**config.mk**
```make
export PLATFORM = ihp-sg13g2
export DESIGN_NAME = alu_risc_seq
export DESIGN_NICKNAME = d
export VERILOG_FILES = /design/src/rtl/alu_risc_seq.sv
export SDC_FILE = /design/constraint.sdc
export NUM_CORES = 1
export LEC_CHECK = 0
export ABC_AREA = 1
export BUFFER_PORTS_ARGS = -buffer_cell sg13g2_buf_4
export CELL_PAD_IN_SITES_DETAIL_PLACEMENT = 0
export CELL_PAD_IN_SITES_GLOBAL_PLACEMENT = 2
export CORE_MARGIN = 20
export CORE_UTILIZATION = 33
export CTS_BUF_LIST = sg13g2_buf_4
export DETAILED_ROUTE_END_ITERATION = 8
export PLACE_DENSITY_LB_ADDON = 0.1
export SYNTH_ARGS = -nofsm -noshare
export SYNTH_HDL_FRONTEND = slang
export SYNTH_SLANG_ARGS = --single-unit
```
**constraint.sdc**
```tcl
create_clock -name clk -period 3.8 [get_ports clk]
set_input_delay 0.19 -clock clk [delete_from_list [all_inputs] [get_ports clk]]
set_output_delay 0.19 -clock clk [all_outputs]
set_load 0.03 [all_outputs]
```
**src/rtl/alu_risc_seq.sv**
```systemverilog
// alu_risc_seq: registered RISC ALU with flags, start/busy/done handshake and shift-add multiplier
module alu_risc_seq #(
    parameter int data_size = 8,
    parameter int op_size   = 4,
    parameter int cnt_size  = 4
) (
    input  logic                 clk,
    input  logic                 rst,
    input  logic                 start,
    input  logic [op_size-1:0]   sel,
    input  logic [data_size-1:0] data_1,
    input  logic [data_size-1:0] data_2,
    output logic                 busy,
    output logic                 done,
    output logic [data_size-1:0] alu_out,
    output logic [data_size-1:0] alu_out_hi,
    output logic                 alu_zero_flag,
    output logic                 alu_carry_flag,
    output logic                 alu_neg_flag,
    output logic                 alu_ovf_flag
);
    localparam int M = data_size - 1;
    localparam logic [op_size-1:0] OP_ADD = op_size'(0);
    localparam logic [op_size-1:0] OP_SUB = op_size'(1);
    localparam logic [op_size-1:0] OP_AND = op_size'(2);
    localparam logic [op_size-1:0] OP_OR  = op_size'(3);
    localparam logic [op_size-1:0] OP_NOT = op_size'(4);
    localparam logic [op_size-1:0] OP_XOR = op_size'(5);
    localparam logic [op_size-1:0] OP_SHL = op_size'(6);
    localparam logic [op_size-1:0] OP_SHR = op_size'(7);
    localparam logic [op_size-1:0] OP_MUL = op_size'(8);

    typedef enum logic [1:0] {IDLE, MUL, DONE} state_t;

    state_t                     state_q, state_d;
    logic [2*data_size-1:0]     acc_q, acc_d;
    logic [data_size-1:0]       mcand_q, mcand_d;
    logic [cnt_size-1:0]        cnt_q, cnt_d;
    logic [data_size-1:0]       out_q, out_d, hi_q, hi_d;
    logic                       zero_q, zero_d, carry_q, carry_d, neg_q, neg_d, ovf_q, ovf_d;
    logic                       busy_q, busy_d, done_q, done_d;

    logic [data_size:0]         sum, dif, psum;
    logic [data_size-1:0]       res;
    logic                       res_c, res_v;
    logic [2*data_size-1:0]     acc_nx;

    // Single-cycle result and flags straight from the live inputs
    always_comb begin
        sum   = {1'b0, data_1} + {1'b0, data_2};
        dif   = {1'b0, data_2} - {1'b0, data_1};
        res   = '0;
        res_c = 1'b0;
        res_v = 1'b0;
        case (sel)
            OP_ADD: begin
                res   = sum[M:0];
                res_c = sum[data_size];
                res_v = (data_1[M] == data_2[M]) && (sum[M] != data_1[M]);
            end
            OP_SUB: begin
                res   = dif[M:0];
                res_c = dif[data_size];
                res_v = (data_2[M] != data_1[M]) && (dif[M] != data_2[M]);
            end
            OP_AND: res = data_1 & data_2;
            OP_OR:  res = data_1 | data_2;
            OP_NOT: res = ~data_2;
            OP_XOR: res = data_1 ^ data_2;
            OP_SHL: begin
                res   = {data_2[M-1:0], 1'b0};
                res_c = data_2[M];
            end
            OP_SHR: begin
                res   = {1'b0, data_2[M:1]};
                res_c = data_2[0];
            end
            default: ;
        endcase
    end

    // One shift-add step: add multiplicand into the upper half, then shift {carry, acc} right
    always_comb begin
        psum   = {1'b0, acc_q[2*data_size-1:data_size]} + (acc_q[0] ? {1'b0, mcand_q} : '0);
        acc_nx = {psum, acc_q[M:1]};
    end

    // Next state; a MUL passes through DONE so its done pulse lands back in IDLE,
    // where a back-to-back start is accepted while DONE itself ignores start
    always_comb begin
        state_d = state_q;
        acc_d   = acc_q;
        mcand_d = mcand_q;
        cnt_d   = cnt_q;
        out_d   = out_q;
        hi_d    = hi_q;
        zero_d  = zero_q;
        carry_d = carry_q;
        neg_d   = neg_q;
        ovf_d   = ovf_q;
        busy_d  = busy_q;
        done_d  = 1'b0;
        case (state_q)
            IDLE: if (start) begin
                if (sel == OP_MUL) begin
                    mcand_d = data_1;
                    acc_d   = {{data_size{1'b0}}, data_2};
                    cnt_d   = '0;
                    busy_d  = 1'b1;
                    state_d = MUL;
                end else begin
                    out_d   = res;
                    hi_d    = '0;
                    zero_d  = res == '0;
                    carry_d = res_c;
                    neg_d   = res[M];
                    ovf_d   = res_v;
                    done_d  = 1'b1;
                end
            end
            MUL: begin
                acc_d = acc_nx;
                cnt_d = cnt_q + cnt_size'(1);
                if (cnt_q == cnt_size'(data_size - 1)) begin
                    out_d   = acc_nx[M:0];
                    hi_d    = acc_nx[2*data_size-1:data_size];
                    zero_d  = acc_nx == '0;
                    carry_d = 1'b0;
                    neg_d   = acc_nx[2*data_size-1];
                    ovf_d   = |acc_nx[2*data_size-1:data_size];
                    busy_d  = 1'b0;
                    state_d = DONE;
                end
            end
            DONE: begin
                done_d  = 1'b1;
                state_d = IDLE;
            end
            default: state_d = IDLE;
        endcase
    end

    // State and output registers; reset clears everything except the zero flag
    always_ff @(posedge clk or negedge rst) begin
        if (!rst) begin
            state_q <= IDLE;
            acc_q   <= '0;
            mcand_q <= '0;
            cnt_q   <= '0;
            out_q   <= '0;
            hi_q    <= '0;
            zero_q  <= 1'b1;
            carry_q <= 1'b0;
            neg_q   <= 1'b0;
            ovf_q   <= 1'b0;
            busy_q  <= 1'b0;
            done_q  <= 1'b0;
        end else begin
            state_q <= state_d;
            acc_q   <= acc_d;
            mcand_q <= mcand_d;
            cnt_q   <= cnt_d;
            out_q   <= out_d;
            hi_q    <= hi_d;
            zero_q  <= zero_d;
            carry_q <= carry_d;
            neg_q   <= neg_d;
            ovf_q   <= ovf_d;
            busy_q  <= busy_d;
            done_q  <= done_d;
        end
    end

    assign busy           = busy_q;
    assign done           = done_q;
    assign alu_out        = out_q;
    assign alu_out_hi     = hi_q;
    assign alu_zero_flag  = zero_q;
    assign alu_carry_flag = carry_q;
    assign alu_neg_flag   = neg_q;
    assign alu_ovf_flag   = ovf_q;
endmodule

```
# After elaboration in Yosys (flattened, before gate mapping)
# Index checks and enable logic that the tools add are counted.
dict set report totals {
  register_bits 52
  out_inout_bits 22
  input_bits 23
}
dict set report classes {
  bitwise_logic 4
  n_mux 44
  n_addsub 4
  n_eq_ne 19
  reduce_logical 13
}
# operator count
set op_table {}
lappend op_table {{case mux 8 bit (8 select lines)} 1}
lappend op_table {{two-way mux 8 bit} 7}
lappend op_table {{two-way mux 16 bit} 2}
lappend op_table {{case mux 16 bit (2 select lines)} 1}
lappend op_table {{case mux 8 bit (2 select lines)} 2}
lappend op_table {{equality test 4 x 3 -> 1 bit (second input constant)} 5}
lappend op_table {{adder 8 x 8 -> 9 bit} 2}
lappend op_table {{zero test 16 bit} 1}
lappend op_table {{two-way mux 1 bit} 16}
lappend op_table {{case mux 1 bit (2 select lines)} 7}
lappend op_table {{AND reduction 3 bit} 3}
lappend op_table {{subtractor 8 x 8 -> 9 bit} 1}
lappend op_table {{AND 8 bit} 1}
lappend op_table {{equality test 4 x 2 -> 1 bit (second input constant)} 2}
lappend op_table {{zero test 8 bit} 1}
lappend op_table {{two-way mux 4 bit} 2}
lappend op_table {{inequality test 2 bit (second input constant)} 4}
lappend op_table {{inverter 8 bit} 1}
lappend op_table {{bitwise OR 8 bit} 1}
lappend op_table {{case mux 4 bit (2 select lines)} 1}
lappend op_table {{AND reduction 4 bit} 2}
lappend op_table {{OR reduction 8 bit} 1}
lappend op_table {{XOR 8 bit} 1}
lappend op_table {{two-way mux 2 bit} 3}
lappend op_table {{13 further kinds} 16}

# Depth between registers and ports, before layout
# Gate-level depths: netlist (run 1).
dict set report depth {
  word_depth 7
  depth_mapped 19
  ltp_nobuf 19
}

# Worst setup path after synthesis (run 1)
# Ideal clock, no wire load.
dict set report synth_timing {
  path_type {reg-to-reg}
  from {register acc_q[0]}
  to {register zero_q, in the netlist alu_zero_flag}
  setup_slack_ns 2.417
  arrival_time_ns 1.265
  period_less_slack_ns 1.383
  required_time_ns 3.682
  path_stages_with_launch 17
  cell_sequence {dfrbpq_1 buf_8 nand3_1 o21ai_1 nand2_1 nand2_2 nand2_1 nand2_2 nand2_1 nand2_2 xor2_1 nor2_1 nand4_1 nor2_1 nor2_1 nand2_2 nand2_2}
}
dict set report synth_via {
  elab_chain_cells 5
}
# item line
set synth_rtl {}
lappend synth_rtl {{start: declaration} 36} ;# logic [2*data_size-1:0] acc_q, acc_d;
lappend synth_rtl {{start signal: assignment} 147} ;# acc_q <= '0;
lappend synth_rtl {{start signal: assignment} 160} ;# acc_q <= acc_d;
lappend synth_rtl {{two-way mux 8 bit} 84} ;# psum = {1'b0, acc_q[2*data_size-1:data_size]} + (acc_q[0] ? {1'b0, mcand_q} : '0);
lappend synth_rtl {{adder 8 x 8 -> 9 bit} 84}
lappend synth_rtl {{zero test 16 bit} 127} ;# zero_d = acc_nx == '0;
lappend synth_rtl {{two-way mux 1 bit} 124} ;# if (cnt_q == cnt_size'(data_size - 1)) begin
lappend synth_rtl {{case mux 1 bit (2 select lines)} 103} ;# case (state_q)
lappend synth_rtl {{end signal: assignment} 165} ;# zero_q <= zero_d;
lappend synth_rtl {{end: declaration} 40} ;# logic zero_q, zero_d, carry_q, carry_d, neg_q, neg_d, ovf_q, ovf_d;
# Every way passes these cells. The select of a mux whose other input is x is not followed.
# A chain may end at the register's enable or synchronous reset.

# Final worst setup path (run 1)
dict set report layout_timing {
  from {register state_q[0]}
  to {register acc_q[0]}
}
dict set report layout_via {
  elab_chain_cells 3
  elab_cells_between_ends 7
  classes_between {eq/ne: 3; mux: 1; reduce/logical: 3}
}
# item line
set layout_rtl {}
lappend layout_rtl {{start: declaration} 35} ;# state_t state_q, state_d;
lappend layout_rtl {{start signal: assignment} 159} ;# state_q <= state_d;
lappend layout_rtl {{equality test 2 x 1 -> 1 bit or zero test 2 bit (tied branches)} 103}
lappend layout_rtl {{nonzero test 2 bit (no line) or inequality test 2 bit (tied branches)} n/a}
lappend layout_rtl {{AND reduction 3 bit (no line)} n/a}
# Parallel ways exist; a longest one is shown, timed or not.

==> impl_metrics.ini, run 1 <==
[sta]
finalMaxSlewViolations = 0
fanout_violations = 0
setup_violations = 0
tns_ns = 0
timing.clock.skew_ns = 0.00389
worstMarginPinSlew_ns = 0.415
max_freq_ghz = 0.565
fin_crit_sh_pct = 46.6
slew_headroom_pct = 83.5
rsz0062_at_grt = false
period_needed_ns = 1.77
hold_violations = 0

[worst_setup_path]
cp-end-kind = flip-flop
cp_common_cell = buf_1
path_cells = inv_1 > nor2_1 > buf_1 > inv_1 > nand2_1 > buf_1 > buf_1 > nand2_1 > o21ai_1
start_kind = flip-flop
critPathArrivalTime_ns = 1.88
reg2reg_depth = 9
rrSetupSlack_ns = 2.03
max_stage_delay_ns = 0.26
crit_required_ns = 3.90
cp_max_fo = 8
r2r_end = acc_q[0]$_DFFE_PN0P_
crit_buf_inv = 5
crit_family = buffers and inverters
crit_slowest_cell = buf_1
critical_path_class = flip-flop to flip-flop
r2r-start = state_q[0]$_DFFE_PN0P_

[place]
place_inst = 560
dp_hpwl_mm = 12.5
portBuffers = 44
gp_congestion = 0.505

[global_routing]
grt.busiest_layer = Metal2
grt_use_total_pct = 6.27
grt_max_degree = 9
grt_first_pass_wirelength_mm = 23.5
grt.metal3_usage_pct = 10.0
antenna_found_initial = 0
grt_pass1_vias = 3517
gr-total-overflow = 0
metal2_usage_pct = 15.7
use_metal4_pct = 0

[layout]
final_nets = 594
layout.area.seq_um2 = 2550
final_cells = 573
diodes = 0
area_growth_pct = 10.9
fill_cells = 1304
multi_input_area_um2 = 3310
final_util_pct = 37.8
drive_gt1_share_pct = 15.2

[outcome]
outcome = finished, final reports clean

[power_and_ir_drop]
switching_share_pct = 32.3
p_seq_share_pct = 53.6
pwr-share-clk_pct = 9.7
ir_drop_uv = 2430
comb_power_share_pct = 36.7
p_sw_mw = 0.700
cellLeakagePower_nw = 757
p_int_mw = 1.46
power_density_nw_per_um2 = 301

[run]
cap_viol_max_count = 0

[floorplanning]
die_x_um = 180
die_area_um2 = 32500
rows = 36
pin_count = 45
initial_utilization_pct = 34.1
num_tap_cells = 0
coreArea_um2 = 19000
die_height_um = 180

[min_path]
hold_end = mcand_q[0]$_DFFE_PN0P_
hold_path_class = primary input to flip-flop
hp-start = data_1[0]
min_path_cells = 3

[routing]
drtIter0Drc = 161
ant_nets = 0
vias_per_cell = 6.02
firstDrtPassIters = 4
wl_per_cell_um = 26.4
vias = 3448
totalWireLength_mm = 15.1
drc_errors = 0

[synth]
synth_area_leaders = dfrbpq_1 39%, nand2_1 9.3%, nor2_1 7.9%
yosysMostFrequentCell = nand2_1
ys_seq_area_share_pct = 39.3
synth_common_cells = 83 x nand2_1, 71 x nor2_1, 65 x inv_1, 52 x dfrbpq_1, 45 x a21oi_1
synth_top_area_share_pct = 39.3
synth_area_per_cell_um2 = 12.7
yosys.area.top_type = dfrbpq_1
synthCells = 510
synth_nets = 533
synth_area_um2 = 6480
ys.flop_type = dfrbpq_1
yosys_warnings = 1
synth_cell_type_count = 31
synth_seq_cells = 52

[clock_tree]
cts_root_buffer = buf_4
cts.sinks = 52
numCtsBuffers = 9
cts_tree = built
cts_hold_buffers = 0
clk_latency_ns = 0.23
cts_setup_buffers = 0
cts_resized = 0
cts.clk_slew.worst_paths_ns = 0.05
cts.htree.levels = 3
clockBufferDepth = 2
## power by group through the flow
stage | logic [mW] | clock network (mW) | registers [mW]
2_1_floorplan | 0.463 | 0 | 1.22
3_3_place_gp | 0.798 | 0 | 1.17
3_5_place_dp | 0.800 | 0 | 1.17
4_1_cts | 0.803 | 0.217 | 1.16
5_1_grt | 0.881 | 0.237 | 1.18
6_report | 0.793 | 0.211 | 1.16
## layout by cell type (no fill, tap or decap), types with 2 or more instances in the layout
cell and count:
a221oi_1 3, a22oi_1 9, xor2_1 5, nand3b_1 2, buf_4 53, dfrbpq_1 52, nand2b_1 3, inv_1 69
nand3_1 36, a21oi_1 45, o21ai_1 40, buf_1 25, nor2_1 71, nor3_1 4, nand2_2 29, xnor2_1 4
nor2b_1 18, nor4_1 5, nand4_1 5, nand2_1 83, a21o_1 4
## how the worst max path moves through the flow
stage	startpoint	endpoint	slack [ns]	cells after the start
floorplan	acc_q[0]$_DFFE_PN0P_	alu_zero_flag$_DFFE_PN1P_	2.42	16
global placement	sel[0]	alu_out[0]$_DFFE_PN0P_	1.94	10
detailed placement	sel[0]	alu_out[0]$_DFFE_PN0P_	1.94	10
CTS	state_q[0]$_DFFE_PN0P_	acc_q[0]$_DFFE_PN0P_	2.06	9
global route	state_q[0]$_DFFE_PN0P_	acc_q[0]$_DFFE_PN0P_	1.85	9
finish	state_q[0]$_DFFE_PN0P_	acc_q[0]$_DFFE_PN0P_	2.03	9
## metal layers
layer | up-vias | routed length (um)
Metal1 | 1817 | -
Metal2 | 1587 | 8280
Metal4 | 0 | 116
Metal3 | 44 | 6750
Metal5 | - | 0
## kinds of logic (layout without fill, tap and decap cells)
| family | count (synthesis) | count (layout) | share of synthesized area [%] |
|---|---|---|---|
| and+or+nand+nor | 261 | 261 | 33.6 |
| AOI/OAI and AO/OA | 102 | 102 | 15.1 |
| buffers and inverters | 85 | 148 | 9.68 |
| DFF | 52 | 52 | 39.3 |
| xor gates and xnor gates | 9 | 9 | 2.02 |
| muxes | 1 | 1 | 0.280 |
## registers in the layout, indices dropped and copies added (netlist names)
signal and count:
acc_q 16, alu_out 8, alu_out_hi 8, mcand_q 8, cnt_q 4, state_q 2
alu_carry_flag 1, alu_neg_flag 1, alu_ovf_flag 1, alu_zero_flag 1, busy 1, done 1
## cell type report
class,count,area share (%)
Clock buffer,9,1.82
Inverter,66,5.07
Sequential cell,52,35.4
Timing Repair Buffer,69,11.4
Multi-Input combinational cell,373,46.0
Clock inverter,4,0.303
## worst min-delay path, delay by kind of cell
kind,cells,cell delay [ns]
compound gates,1,0.04
buf+inv,1,0.07
simple gates,1,0.04
## through the flow
| step | hold WS [ns] | cell area [um^2] | total power, mW | worst slack (ns) |
|---|---|---|---|---|
| 2_1_floorplan | 0.252 | 6480 | 1.69 | 2.42 |
| 3_3_place_gp | 0.280 | 7040 | 1.97 | 1.94 |
| 3_5_place_dp | 0.278 | 7040 | 1.97 | 1.94 |
| 4_1_cts | 0.127 | 7190 | 2.18 | 2.06 |
| 5_1_grt | 0.132 | 7190 | 2.30 | 1.85 |
| 6_report | 0.143 | 7190 | 2.16 | 2.03 |
Note: power is estimated with default switching activity, not from simulation.
==> run 2: changes to the inputs <==
Clock period 3.8 ns to 1.47 ns, I/O delays scaled along.
==> run 2 against run 1 <==
Via count up 3.8%. Die area unchanged. First-iteration DRC count up 27%. Routed wire length down 0.21%. Power rose to 2.7 times the previous value. Non-clock buffer count up 56.
==> impl_metrics.ini, run 2 (synthesis gave the netlist of run 1 again) <==
[sta]
period_needed_ns = 1.46
fin_hold_ws_ns = 0.0327
fanout_violations = 0
max_freq_ghz = 0.683
fin_crit_sh_pct = 99.6
finalMaxSlewViolations = 0
rsz0062_at_grt = true
hold_violations = 0
worstMarginPinSlew_ns = 0.242
timing.clock.skew_ns = 0.00406
tns_ns = 0
setup_violations = 0
slew_headroom_pct = 90.3

[power_and_ir_drop]
total_power_mw = 5.81
ir_drop_uv = 6820
power_density_nw_per_um2 = 753
cellLeakagePower_nw = 730

[global_routing]
grt_max_degree = 9
antenna_found_initial = 0
grt_first_pass_wirelength_mm = 24.1
grt_use_total_pct = 6.41
gr-total-overflow = 0
grt_pass1_vias = 3743

[layout]
drive_gt1_share_pct = 17.6
fin_area_um2 = 7710
area_growth_pct = 19.0
mostFrequentLayoutCells = 81 x nand2_1, 69 x inv_1, 69 x nor2_1
largest_register = acc_q
diodes = 0
final_cells = 629
final_common_cell = nand2_1
final_nets = 650
largest_reg_flops = 16

[worst_setup_path]
critical_path_class = flip-flop to flip-flop
path_cells = nand3_1 > o21ai_1 > buf_1 > xor2_1 > nor4_2 > nand2_1 > nor2_2 > nand4_1 > nor2_1 > nor2_1 > nand2_2 > nand2_2
critPathArrivalTime_ns = 1.59
max_stage_delay_ns = 0.22
crit_buf_inv = 1
startpoint = acc_q[0]$_DFFE_PN0P_
start_kind = flip-flop
cp_max_fo = 6
crit_required_ns = 1.59
rrSetupSlack_ns = 0.006
cp-end-kind = flip-flop
crit_family = simple AND/OR/NAND/NOR gates
crit_slowest_cell = dfrbpq_2
r2r-start = acc_q[0]$_DFFE_PN0P_

[routing]
totalWireLength_mm = 15.1
drtIter0Drc = 204
ant_nets = 0
vias_per_cell = 5.69
firstDrtPassIters = 4
drc_errors = 0
vias = 3578
wl_per_cell_um = 24.0

[clock_tree]
cts_root_buffer = buf_4
cts.clk_slew.worst_paths_ns = 0.05
clk_latency_ns = 0.23
cts_hold_buffers = 0
clockBufferDepth = 2
cts.htree.levels = 3
cts.sinks = 52
cts_tree = built
numCtsBuffers = 9

[place]
place_inst = 612
dpl_cell_area_um2 = 7470
dp_hpwl_mm = 12.9
portBuffers = 44
gp_congestion = 0.507

[outcome]
outcome = finished, final reports clean

[min_path]
hp-start = start
hold_path_class = primary input to flip-flop

[floorplanning]
die_x_um = 180
coreArea_um2 = 19000
num_tap_cells = 0
initial_utilization_pct = 34.1
die_area_um2 = 32500
rows = 36
die_height_um = 180
pin_count = 45

[run]
cap_viol_max_count = 0
[run 2: final timing paths]
kind,endpoint,cells past startpoint
setup / recovery,alu_zero_flag$_DFFE_PN1P_,12
hold / removal,done$_DFF_PN0_,3
setup reg to reg,alu_zero_flag$_DFFE_PN1P_,12
hold reg to reg,cnt_q[2]$_DFFE_PN0P_,2
max in group asynchronous,acc_q[5]$_DFFE_PN0P_,3
min in group asynchronous,mcand_q[4]$_DFFE_PN0P_,1
[run 2: worst min-delay path, cell delays in order]
cell and delay [ns]:
buf_4 0.06, nand2b_1 0.05, a21oi_1 0.05
[run 2: repair_timing]
action / CTS / global route
pin swaps: 2 / 10
gates resized for setup: 4 / 11
setup endpoints to repair: 2 / 30
cloned: 0 / 0
setup buffers: 0 / 4
[run 2: cell type report]
type / instances / area, um^2
fill: 1277 / 11300
multi-input combinational: 373 / 3350
sequential: 52 / 2550
timing repair buffer: 125 / 1300
inverter: 66 / 365
clock buffer: 9 / 131
clock inverter: 4 / 21.8
[run 2: power breakdown]
part	switching, mW	internal (mW)
sequential	0.250	2.75
combinational	1.29	0.969
clock	0.310	0.234
[run 2: layer usage]
metal	GRT usage, %	vias to the layer above	wire [um]
Metal3	9.95	62	6530
Metal4	0.219	0	339
Metal2	16.2	1587	8240
Metal1	-	1929	-
Metal5	0	-	0
[run 2: metrics by stage]
step | util [%] | setup WS (ns)
after floorplan | - | 0.0874
after global placement | 39.3 | -0.0641
after detailed placement | 39.3 | -0.0573
after CTS | 40.2 | 0.000544
after global routing | 40.6 | -0.127
final | 40.6 | 0.00629
==> run 3: changes to the inputs <==
Settings changed: ABC_AREA 1 to default, CORE_MARGIN 20 to 22.
==> run 3 against run 2 <==
The run now ends with negative setup slack unresolved. Synthesized area is 23% higher. Fmax is 5.4% lower. Global-route usage is 0.66 points higher. Die area is 23% higher. Critical path type unchanged. Largest power group is now combinational cells.
==> impl_metrics.ini, run 3 <==
[outcome]
outcome = complete, but fails checks
failed_checks = negative setup slack

[place]
portBuffers = 44
dpl_cell_area_um2 = 9510
dp_slack_ns = -0.145
dp_hpwl_mm = 17.1
place_inst = 784
gp_congestion = 0.495

[power_and_ir_drop]
cellLeakagePower_nw = 887
ir_drop_uv = 6770
power_density_nw_per_um2 = 712

[sta]
fanout_violations = 0
fin_crit_sh_pct = 105
tns_ns = -0.317
hold_violations = 0
slew_headroom_pct = 89.5
rsz0062_at_grt = true
setup_ws_ns = -0.0773
finalMaxSlewViolations = 0
timing.clock.skew_ns = 0.00800
max_freq_ghz = 0.646
setup_violations = 9
worstMarginPinSlew_ns = 0.265
period_needed_ns = 1.55

[synth]
ys.flop_type = dfrbpq_1
yosys.area.top_type = dfrbpq_1
synth_seq_cells = 52
synth_area_per_cell_um2 = 12.7
synth_area_leaders = dfrbpq_1 32%, o21ai_1 8.4%, nand2_1 6.2%
yosysMostFrequentCell = o21ai_1
synth_area_um2 = 7990
synthCells = 627
yosys_warnings = 1
synth_top_area_share_pct = 31.9
synth_cell_type_count = 34
synth_common_cells = 74 x o21ai_1, 68 x nand2_1, 56 x nor2_1, 52 x dfrbpq_1, 49 x a21oi_1
synth_nets = 650
ys_seq_area_share_pct = 31.9

[routing]
drtIter0Drc = 189
totalWireLength_mm = 20.8
firstDrtPassIters = 4
drc_errors = 0
ant_nets = 0
vias_per_cell = 6.03
vias = 4851
wl_per_cell_um = 25.9

[floorplanning]
coreArea_um2 = 23500
die_area_um2 = 39900
die_height_um = 200
die_x_um = 200
num_tap_cells = 0
rows = 40
initial_utilization_pct = 34.0
pin_count = 45

[layout]
largest_reg_flops = 16
fill_cells = 1581
final_cells = 804
fin_area_um2 = 9810
final_common_cell = buf_1
diodes = 0
largest_register = acc_q
mostFrequentLayoutCells = 146 x buf_1, 74 x o21ai_1, 65 x nand2_1
drive_gt1_share_pct = 14.1
final_nets = 825
final_util_pct = 41.7
area_growth_pct = 22.8

[clock_tree]
cts.htree.levels = 3
clk_latency_ns = 0.24
numCtsBuffers = 9
cts_root_buffer = buf_4
clockBufferDepth = 2
cts_tree = built
cts.sinks = 52
cts.clk_slew.worst_paths_ns = 0.05

[worst_setup_path]
crit_required_ns = 1.59
r2r-start = mcand_q[0]$_DFFE_PN0P_
cp_max_fo = 4
r2r_end = alu_ovf_flag$_DFFE_PN0P_
reg2reg_depth = 12
rrSetupSlack_ns = -0.08
cp-end-kind = flip-flop
critical_path_class = flip-flop to flip-flop
start_kind = flip-flop
critPathArrivalTime_ns = 1.66

[min_path]
hp-start = start
hold_end = done$_DFF_PN0_
min_path_cells = 3
hold_path_class = primary input to flip-flop

[global_routing]
gr-total-overflow = 0
grt_pass1_vias = 5157
grt_first_pass_wirelength_mm = 32.7
grt_use_total_pct = 7.06
grt_max_degree = 9
antenna_found_initial = 0

[run]
cap_viol_max_count = 0
## run 3: cell count changes after synthesis, moves of 16 or more
| cell | delta |
|---|---|
| nand3_1 | -17 |
| inv_1 | -34 |
| or2_1 | +16 |
| nand2_2 | -29 |
| o21ai_1 | +34 |
| a21o_1 | +18 |
| buf_1 | +30 |
| nor3_1 | +20 |
| and2_1 | +16 |
## run 3: power breakdown
| part | switching, mW | internal, mW |
|---|---|---|
| Clock | 0.336 | 0.235 |
| Sequential | 0.287 | 2.76 |
| Combinational | 1.90 | 1.46 |
| Total | 2.52 | 4.46 |
## run 3: stage by stage
step / total power [mW] / hold slack [ns]
2_1_floorplan: 5.03 / 0.169
3_3_place_gp: 6.25 / 0.271
3_5_place_dp: 6.27 / 0.276
4_1_cts: 6.94 / 0.0135
5_1_grt: 7.49 / 0.00909
6_report: 6.98 / 0.0347
## run 3: kinds of logic (layout without fill, tap and decap cells)
logic type | Yosys count | after routing | synth area share [%]
muxes | 12 | 12 | 2.72
and+or+nand+nor | 277 | 277 | 31.2
DFF | 52 | 52 | 31.9
buffers and inverters | 90 | 267 | 8.44
xor gates and xnor gates | 18 | 18 | 3.27
AOI/OAI and AO/OA | 178 | 178 | 22.5
## run 3: worst max-delay path by stage
stage	start	to	slack [ns]	depth (start not counted)
final	mcand_q[0]$_DFFE_PN0P_	alu_ovf_flag$_DFFE_PN0P_	-0.08	12
after global routing	mcand_q[0]$_DFFE_PN0P_	alu_ovf_flag$_DFFE_PN0P_	-0.20	11
after CTS	mcand_q[0]$_DFFE_PN0P_	alu_ovf_flag$_DFFE_PN0P_	-0.05	10
after detailed placement	acc_q[8]$_DFFE_PN0P_	alu_ovf_flag$_DFFE_PN0P_	-0.14	11
after global placement	sel[3]	alu_out[6]$_DFFE_PN0P_	-0.19	10
after floorplan	state_q[0]$_DFFE_PN0P_	alu_zero_flag$_DFFE_PN1P_	-0.03	13
## run 3: layout make-up
cell class	count	area [um^2]	area share, %
inverters	33	187	1.90
multi-input cells	485	4860	49.6
repair buffers	221	2060	21.0
clock inverters	4	21.8	0.222
flip-flops and latches	52	2550	26.0
clock buffers	9	131	1.33
## run 3: critical path, cell delays in order, from the launching register on
cell	delay, ns
dfrbpq_2	0.21
a21oi_2	0.06
o21ai_1	0.18
a221oi_1	0.14
buf_1	0.10
nor2_2	0.10
buf_1	0.10
nand3_1	0.07
nand2b_1	0.07
a22oi_1	0.08
nor4_2	0.14
buf_2	0.12
a221oi_1	0.07
## run 3: timing repair
item | in CTS | in global routing
pin swaps | 18 | 15
hold buffers | 0 | 0
resized for setup | 10 | 13
setup endpoints to repair | 12 | 16
setup buffers | 6 | 4
## run 3: layer usage
layer	GRT usage (%)	routed length (um)
Metal2	15.3	9870
Metal3	13.1	10800
Metal4	0.0338	184
Metal5	0	14
